<file path="src/rtl/i2c_master.sv">
// rtl/i2c_master.sv - single-byte I2C bus master (START, addr+RW, ACK, one data byte, ACK, STOP)
// SCL/SDA_OUT are decoded from registered state so an asynchronous reset releases the bus at once.
module i2c_master #(
  parameter int CLK_DIV = 4
) (
  input  logic       CLK,
  input  logic       RESET,
  input  logic       ENB,
  input  logic       START,
  input  logic [6:0] ADDR,
  input  logic       RW,
  input  logic [7:0] D,
  output logic [7:0] Q,
  output logic       Q_ready,
  output logic       BUSY,
  output logic       ACK_ERR,
  output logic       SCL,
  output logic       SDA_OUT,
  input  logic       SDA_IN
);

  localparam int DW = $clog2(CLK_DIV);
  localparam logic [DW-1:0] DIV_MAX = DW'(CLK_DIV - 1);

  typedef enum logic [2:0] {
    S_IDLE, S_START, S_ADDR, S_AACK, S_WDATA, S_RDATA, S_DACK, S_STOP
  } state_t;

  state_t state, state_next;
  logic [DW-1:0] div;
  logic [1:0]    qtr;
  logic [2:0]    bit_cnt;
  logic [7:0]    addr_rw;
  logic [7:0]    data;
  logic [7:0]    rx;
  logic          sda_smp;
  logic          tick, sample, end_q, last_bit;

  assign tick     = ENB && (div == DIV_MAX);
  assign sample   = tick && (qtr == 2'd2);
  assign end_q    = tick && (qtr == 2'd3);
  assign last_bit = (bit_cnt == 3'd7);

  always_ff @(posedge CLK or posedge RESET) begin
    if (RESET) begin
      state   <= S_IDLE;
      div     <= '0;
      qtr     <= 2'd0;
      bit_cnt <= 3'd0;
      addr_rw <= 8'h00;
      data    <= 8'h00;
      rx      <= 8'h00;
      sda_smp <= 1'b1;
      Q       <= 8'h00;
      Q_ready <= 1'b0;
      BUSY    <= 1'b0;
      ACK_ERR <= 1'b0;
    end else begin
      Q_ready <= 1'b0;
      if (ENB) begin
        state <= state_next;
        if (state == S_IDLE) begin
          div     <= '0;
          qtr     <= 2'd0;
          bit_cnt <= 3'd0;
          if (START) begin
            addr_rw <= {ADDR, RW};
            data    <= D;
            ACK_ERR <= 1'b0;
            BUSY    <= 1'b1;
          end
        end else begin
          div <= tick ? '0 : div + 1'b1;
          if (tick) qtr <= qtr + 2'd1;
          // bit counter wraps back to 0 after the eighth bit of each byte
          if (end_q && (state == S_ADDR || state == S_WDATA || state == S_RDATA))
            bit_cnt <= bit_cnt + 3'd1;
          if (sample) begin
            sda_smp <= SDA_IN;
            if (state == S_RDATA) rx <= {rx[6:0], SDA_IN};
          end
          if (end_q && state == S_AACK && sda_smp) ACK_ERR <= 1'b1;
          if (end_q && state == S_DACK && !addr_rw[0] && sda_smp) ACK_ERR <= 1'b1;
          if (end_q && state == S_RDATA && last_bit) begin
            Q       <= rx;
            Q_ready <= 1'b1;
          end
          if (end_q && state == S_STOP) BUSY <= 1'b0;
        end
      end
    end
  end

  always_comb begin
    state_next = state;
    SCL        = 1'b1;
    SDA_OUT    = 1'b1;
    case (state)
      S_IDLE: begin
        if (ENB && START) state_next = S_START;
      end
      S_START: begin
        SCL     = ~qtr[1];
        SDA_OUT = (qtr == 2'd0);
        if (end_q) state_next = S_ADDR;
      end
      S_ADDR: begin
        SCL     = qtr[1];
        SDA_OUT = addr_rw[3'd7 - bit_cnt];
        if (end_q && last_bit) state_next = S_AACK;
      end
      S_AACK: begin
        SCL = qtr[1];
        if (end_q) state_next = sda_smp ? S_STOP : (addr_rw[0] ? S_RDATA : S_WDATA);
      end
      S_WDATA: begin
        SCL     = qtr[1];
        SDA_OUT = data[3'd7 - bit_cnt];
        if (end_q && last_bit) state_next = S_DACK;
      end
      S_RDATA: begin
        SCL = qtr[1];
        if (end_q && last_bit) state_next = S_DACK;
      end
      S_DACK: begin
        // after a read the master leaves SDA released, which is the NACK
        SCL = qtr[1];
        if (end_q) state_next = S_STOP;
      end
      S_STOP: begin
        SCL     = (qtr != 2'd0);
        SDA_OUT = qtr[1];
        if (end_q) state_next = S_IDLE;
      end
      default: state_next = S_IDLE;
    endcase
  end

endmodule

</file>
<file path="config.mk">
export PLATFORM = asap7
export DESIGN_NAME = i2c_master
export DESIGN_NICKNAME = d
export VERILOG_FILES = /design/src/rtl/i2c_master.sv
export SDC_FILE = /design/constraint.sdc
export NUM_CORES = 1
export LEC_CHECK = 0
export BUFFER_PORTS_ARGS = -buffer_cell BUFx2_ASAP7_75t_R
export CORE_MARGIN = 3
export CORE_UTILIZATION = 42
export CORNER = TC
export DETAILED_ROUTE_END_ITERATION = 8
export SLEW_MARGIN = 0
export SYNTH_ARGS = -nofsm -noshare
export SYNTH_HDL_FRONTEND = slang
export SYNTH_SLANG_ARGS = --single-unit
export TNS_END_PERCENT = 100
</file>
<file path="constraint.sdc">
# times in ps, capacitances in fF
create_clock -name CLK -period 270 [get_ports CLK]
set_clock_uncertainty 5 [all_clocks]
set_input_delay 0 -clock CLK [delete_from_list [all_inputs] [get_ports CLK]]
set_output_delay 0 -clock CLK [all_outputs]
set_load 5 [all_outputs]
</file>
==> flow_metrics.env, run 1 <==
export IMPL_wirelength_um=824
export IMPL_yosysWarningCount=1
export IMPL_tightest_slew_ps=107
export IMPL_dp_slack_ps=3.50
export IMPL_setup_slack_ps=-53.8
export IMPL_synth_comb_area_leader="simple AND/OR/NAND/NOR gates"
export IMPL_ys_ff_latch=46
export IMPL_tns_ps=-60.5
export IMPL_netlist_instances=255
export IMPL_dr_wl_m4_um=76
export IMPL_port_buffers=33
export IMPL_syn_area_per_cell_um2=0.144
export IMPL_cts_htree_levels=2
export IMPL_holdWs_ps=5.17
export IMPL_worstPathArrival_ps=319
export IMPL_violations="setup timing"
export IMPL_finalSetupViolations=2
export IMPL_dieArea_um2=236
export IMPL_relSlewSlack_pct=66.5
export IMPL_worstSkewPairLatency_ps=60
export IMPL_holdPathStages=6
export IMPL_grt_overflow=0
export IMPL_vias_per_cell=5.71
export IMPL_worst_path_max_fanout=14
export IMPL_cts_made_buffers=5
export IMPL_worstReg2RegEnd="state[2]$_DFFE_PP0P_"
export IMPL_whs_endpoint="div[1]$_DFFE_PP0P_"
export IMPL_syn_area_um2=36.7
export IMPL_r2r_slack_ps=-7
export IMPL_yosys_area_top_type_share_pct=47.5
export IMPL_grt_use_total_pct=4.17
export IMPL_synth_adder_area_share_pct=0
export IMPL_dr_first_iter_drc_count=59
export IMPL_power_w=0.000708
export IMPL_dp_hpwl_um=564
export IMPL_fin_crit_ps=324
export IMPL_post_drt_wl_per_cell_um=1.59
export IMPL_p_leak_nw=47.2
export IMPL_netlist_top_cells_area="DFFASRHQNx1 (48%), NAND2x1 (8.8%), OA21x2 (8.6%)"
export IMPL_criticalPathCategory="reg2out"
export IMPL_fillers=447
export IMPL_yosys_area_top_type="DFFASRHQNx1"
export IMPL_coreArea_um2=82.8
export IMPL_min_period_over_period_pct=120
export IMPL_endpoint_kind="output port"
export IMPL_nets=471
export IMPL_yosys_area_share_simple_pct=23.2
export IMPL_final_util_pct=64.3
export IMPL_critPathRequiredTime_ps=265
export IMPL_antenna_cells=0
export IMPL_hp_class="in2reg"
export IMPL_reg2reg_from="bit_cnt[1]$_DFFE_PP0P_"
export IMPL_rows=33
export IMPL_wl_m2_um=319
export IMPL_die_h_um=15.3
export IMPL_ios=34
export IMPL_dr_total_vias=2954
export IMPL_synth_xor_area_share_pct=0.477
export IMPL_power_density_nw_per_um2=13300
export IMPL_ys_seq_area_share_pct=47.5
export IMPL_worstRegToRegCells=6
export IMPL_clk_pin_slew_ps=51
export IMPL_synth_compound_area_share_pct=21.5
export IMPL_cts_tree="done"
export IMPL_root_buffer="BUFx2"
export IMPL_gp_congestion=0.563
export IMPL_grt_first_pass_wirelength_um=1290
export IMPL_dr_wl_m3_um=400
export IMPL_syn_to_final_growth_pct=45.0
export IMPL_cts_max_path_buffers=2
export IMPL_clock_sinks=46
export IMPL_cap_violations=0
export IMPL_drive_gt1_share_pct=51.2
export IMPL_timing_fmax_mhz=3090
export IMPL_final_hold_violation_count=0
export IMPL_startpoint_type="register"
export IMPL_postRouteAntennaNets=0
export IMPL_status="finished with violations"
export IMPL_rsz0062_at_grt="true"
export IMPL_hold_start="ENB"
export IMPL_firstDrtPassIters=2
export IMPL_yosysUniqueCellTypes=33
export IMPL_report_final_slew_viol_count=0
export IMPL_ir_drop_mv=3.79
export IMPL_start_util_pct=44.3
export IMPL_drc=0
export IMPL_grt_pass1_vias=2693
export IMPL_grt_max_degree=25
export IMPL_fp_dieW_um=15.3
[cells in the final DEF (no fill, tap or decap), drive strengths merged, types with 3 or more instances in the layout]
master,netlist,final
OAI21,4,4
AOI21,13,13
OR3,6,6
BUF,13,160
DFFASRHQN,46,46
AND2,13,13
OR2,6,6
INV,31,33
NAND2,37,38
AND4,3,3
OA211,6,6
TIEHI,1,46
AO21,15,15
AND3,12,12
OA21,31,31
[report_power, final]
group / internal, W / switching, W / total [W]
clock: 0.0000262 / 0.0000755 / 0.000102
sequential: 0.000231 / 0.0000334 / 0.000264
combinational: 0.000168 / 0.000174 / 0.000342
total: 0.000425 / 0.000283 / 0.000708
[metrics by stage]
step                instances  instance area, µm²
floorplan                 300                38.7
global placement          419                44.9
detailed placement        419                44.9
CTS                       510                52.2
global route              517                53.2
finish                    517                53.2
[cells in the mapped netlist]
| library cell | instances |
|---|---|
| AND3x1 | 12 |
| OR5x2 | 1 |
| AND5x1 | 1 |
| OR4x1 | 2 |
| AO22x1 | 2 |
| AND4x1 | 2 |
| INVx1 | 31 |
| AND4x2 | 1 |
| NAND3x1 | 2 |
| OAI21x1 | 4 |
| AOI21x1 | 13 |
| OR3x1 | 6 |
| BUFx4f | 1 |
| OA211x2 | 6 |
| OR2x2 | 6 |
| TIEHIx1 | 1 |
| BUFx3 | 5 |
| NAND2x1 | 37 |
| BUFx2 | 4 |
| AND5x2 | 1 |
| AO21x1 | 14 |
| AND2x2 | 12 |
| OA21x2 | 31 |
| AO221x1 | 1 |
| OAI22x1 | 2 |
| BUFx6f | 3 |
| NOR2x1 | 2 |
| AND2x4 | 1 |
| XNOR2x1 | 1 |
| DFFASRHQNx1 | 46 |
| OR5x1 | 1 |
| AO21x2 | 1 |
| NOR3x1 | 2 |
[flip-flops by register name, summed over array words and instances (netlist names)]
register,cells
ACK_ERR,1
BUSY,1
Q,8
Q_ready,1
addr_rw,8
bit_cnt,3
data,8
div,2
qtr,2
rx,8
sda_smp,1
state,3
[critical path, cell delays in order, from the launching register on]
cell and delay, ps:
DFFASRHQNx1 71, BUFx6f 28, NAND2x1 11, OA211x2 37
OR3x1 29, AND5x1 25, AO221x1 31, BUFx3 24
[how the worst max path moves through the flow]
stage / start / slack (ps) / endpoint
6_report: bit_cnt[0]$_DFFE_PP0P_ / -54 / SDA_OUT
5_1_grt: bit_cnt[1]$_DFFE_PP0P_ / -64 / SDA_OUT
4_1_cts: bit_cnt[1]$_DFFE_PP0P_ / -60 / SDA_OUT
3_5_place_dp: bit_cnt[1]$_DFFE_PP0P_ / 4 / SDA_OUT
3_3_place_gp: bit_cnt[1]$_DFFE_PP0P_ / 4 / SDA_OUT
2_1_floorplan: state[2]$_DFFE_PP0P_ / -0.8 / state[2]$_DFFE_PP0P_
[per-layer routing]
| layer | share of wire [%] | track usage, % | vias up |
|---|---|---|---|
| M6 | 0 | 0 | 0 |
| M3 | 49 | 8.19 | 112 |
| M1 | - | - | 1191 |
| M5 | 3.3 | 1.12 | 0 |
| M7 | 0 | 0 | - |
| M4 | 9.2 | 2.13 | 20 |
| M2 | 39 | 8.84 | 1631 |
[cell type report]
cell class / instances / area (µm²) / area share, %
flip-flops and latches: 46 / 17.4 / 32.8
multi-input cells: 165 / 17.0 / 32.0
repair buffers: 155 / 12.5 / 23.5
tie cells: 46 / 2.01 / 3.78
well taps: 66 / 1.92 / 3.62
inverters: 31 / 1.40 / 2.63
clock inverters: 3 / 0.510 / 0.959
clock buffers: 5 / 0.365 / 0.685
[logic make-up (layout without fill, tap and decap cells)]
family | Yosys count | after routing
buf+inv | 44 | 194
xor+xnor | 1 | 1
compound gates | 74 | 74
simple gates | 89 | 90
other cells | 1 | 46
flops | 46 | 46
[timing repair]
action,in CTS,in global routing
hold buffers,77,1
resized for setup,6,15
pin swaps,10,8
setup endpoints to repair,11,24
endpoints found under the hold margin,52,1
cloned,1,3
setup buffers,5,4
Power figures use the tool's default switching activity.
==> inputs of run 2 (changes only) <==
--- a/config.mk
+++ b/config.mk
@@ -6,10 +6,13 @@
 export NUM_CORES = 1
 export LEC_CHECK = 0
 export BUFFER_PORTS_ARGS = -buffer_cell BUFx2_ASAP7_75t_R
+export CELL_PAD_IN_SITES_DETAIL_PLACEMENT = 1
+export CELL_PAD_IN_SITES_GLOBAL_PLACEMENT = 1
 export CORE_MARGIN = 3
 export CORE_UTILIZATION = 42
 export CORNER = TC
 export DETAILED_ROUTE_END_ITERATION = 8
+export PLACE_DENSITY_LB_ADDON = 0.1
 export SLEW_MARGIN = 0
 export SYNTH_ARGS = -nofsm -noshare
 export SYNTH_HDL_FRONTEND = slang
==> flow_metrics.env, run 2 (synthesized netlist as in run 1, its figures left out) <==
export IMPL_worstSkewPairLatency_ps=58
export IMPL_start_util_pct=44.3
export IMPL_relSlewSlack_pct=64.8
export IMPL_p_switching_w=0.000279
export IMPL_coreArea_um2=82.8
export IMPL_dieArea_um2=236
export IMPL_tightest_slew_ps=113
export IMPL_syn_to_final_growth_pct=41.1
export IMPL_worstPathCellList="BUFx3 > OR2x2 > OA211x2 > AO22x2 > NOR3x1 > AO221x1 > BUFx3"
export IMPL_dp_hpwl_um=608
export IMPL_slowest_delay_ps=80
export IMPL_post_drt_wl_per_cell_um=1.87
export IMPL_internal_power_w=0.000417
export IMPL_dr_first_iter_drc_count=52
export IMPL_p_leak_nw=46.1
export IMPL_antenna_cells=0
export IMPL_port_buffers=33
export IMPL_tns_ps=-61.3
export IMPL_report_final_slew_viol_count=0
export IMPL_switching_share_pct=40.1
export IMPL_ir_drop_mv=4.16
export IMPL_layout_cells_most_common="BUFx2"
export IMPL_dr_total_vias=2967
export IMPL_root_buffer="BUFx2"
export IMPL_cts_htree_levels=2
export IMPL_grt_pass1_vias=2916
export IMPL_grt_first_pass_wirelength_um=1490
export IMPL_cts_max_path_buffers=2
export IMPL_gp_congestion=0.575
export IMPL_grt_overflow=0
export IMPL_dp_slack_ps=-7.73
export IMPL_firstDrtPassIters=4
export IMPL_nets=457
export IMPL_finalSetupViolations=3
export IMPL_grt_max_degree=26
export IMPL_rsz0062_at_grt="true"
export IMPL_critPathRequiredTime_ps=265
export IMPL_drive_gt1_share_pct=50.6
export IMPL_cap_violations=0
export IMPL_power_density_nw_per_um2=13400
export IMPL_ios=34
export IMPL_fin_crit_ps=326
export IMPL_path_delay_family="compound AO/OA/AOI/OAI gates"
export IMPL_fp_dieW_um=15.3
export IMPL_wirelength_um=939
export IMPL_seqPwrFrac_pct=38.4
export IMPL_combPwrFrac_pct=47.9
export IMPL_most_common_layout_cells="BUFx2 (101), DFFASRHQNx1 (46), TIEHIx1 (46)"
export IMPL_wl_m2_um=345
export IMPL_startpoint_type="register"
export IMPL_die_h_um=15.3
export IMPL_dp_cells=411
export IMPL_rows=33
export IMPL_worst_path_max_fanout=4
export IMPL_dr_wl_m3_um=485
export IMPL_setup_slack_ps=-56.1
export IMPL_cts_tree="done"
export IMPL_crit_top_cell="BUFx3"
export IMPL_timing_fmax_mhz=3070
export IMPL_cpMaxStageDelayCell="DFFASRHQNx1"
export IMPL_grt_use_total_pct=4.86
export IMPL_p_clk_share_pct=13.7
export IMPL_violations="setup timing"
export IMPL_worstPathArrival_ps=321
export IMPL_criticalPathCategory="reg2out"
export IMPL_dr_wl_m4_um=85
export IMPL_power_w=0.000696
export IMPL_hp_class="in2reg"
export IMPL_final_util_pct=62.6
export IMPL_drc=0
export IMPL_clk_pin_slew_ps=46
export IMPL_top_layer="M5"
export IMPL_endpoint_kind="output port"
export IMPL_postRouteAntennaNets=0
export IMPL_cts_made_buffers=5
export IMPL_status="finished with violations"
export IMPL_vias_per_cell=5.90
export IMPL_final_hold_violation_count=0
export IMPL_cp_num_buf_inv=2
export IMPL_min_period_over_period_pct=121
export IMPL_fin_cells=503
export IMPL_clock_sinks=46
[run 2: cell types whose count changed in the layout (fill, tap and decap cells not counted), sizes merged]
cell     delta
BUF        -13
CKINVDC     -1
INV         +1
NAND2       -1
[run 2: worst paths after layout]
kind	start	endpoint	slack (ps)	cells after the start
min	ENB	div[0]$_DFFE_PP0P_	0.09	5
min reg2reg	rx[7]$_DFFE_PP0P_	rx[7]$_DFFE_PP0P_	53	1
min in group asynchronous	RESET	sda_smp$_DFFE_PP1P_	11	7
max reg2reg	state[2]$_DFFE_PP0P_	state[2]$_DFFE_PP0P_	-4	6
max in group asynchronous	RESET	qtr[1]$_DFFE_PP0P_	163	8
max	bit_cnt[1]$_DFFE_PP0P_	SDA_OUT	-56	7
[run 2: stage by stage]
step | instance area, µm² | hold slack (ps)
finish | 51.8 | 0.0888
global route | 51.8 | -0.117
CTS | 50.8 | 0.0552
floorplan | 38.7 | 5.67
detailed placement | 44.1 | 22.4
global placement | 44.1 | 22.2
[run 2: power by group through the flow]
stage	logic, W	clock network (W)	registers (W)
floorplan	0.000236	0	0.000267
global placement	0.000294	0	0.000274
detailed placement	0.000296	0	0.000276
CTS	0.000323	0.0000964	0.000267
global route	0.000350	0.000102	0.000271
finish	0.000333	0.0000954	0.000267
[run 2: layout make-up]
type                    instances  area (µm²)
fillers                       652        31.0
repair buffers                142        11.5
inverters                      31        1.41
well taps                      66        1.92
multi-input cells             164        16.9
flip-flops and latches         46        17.4
tie cells                      46        2.01
clock buffers                   5       0.365
clock inverters                 3       0.248
[run 2: metal layers]
metal | GRT usage (%) | vias to the layer above
M1 | - | 1162
M2 | 9.74 | 1677
M3 | 10.4 | 112
M4 | 2.28 | 16
M5 | 1.05 | 0
M6 | 0 | 0
M7 | 0 | -
[run 2: timing repair]
action,in CTS,in global routing
hold endpoints to repair,52,1
setup buffers,10,7
gates resized for setup,11,8
hold buffers,64,1
setup endpoints to repair,23,28
pin swaps,5,7
cloned,2,0
[run 2: worst min-delay path: cells and delay by family]
| family | cells | cell delay [ps] |
|---|---|---|
| buffers and inverters | 4 | 61 |
| AO/OA/AOI/OAI | 1 | 25 |
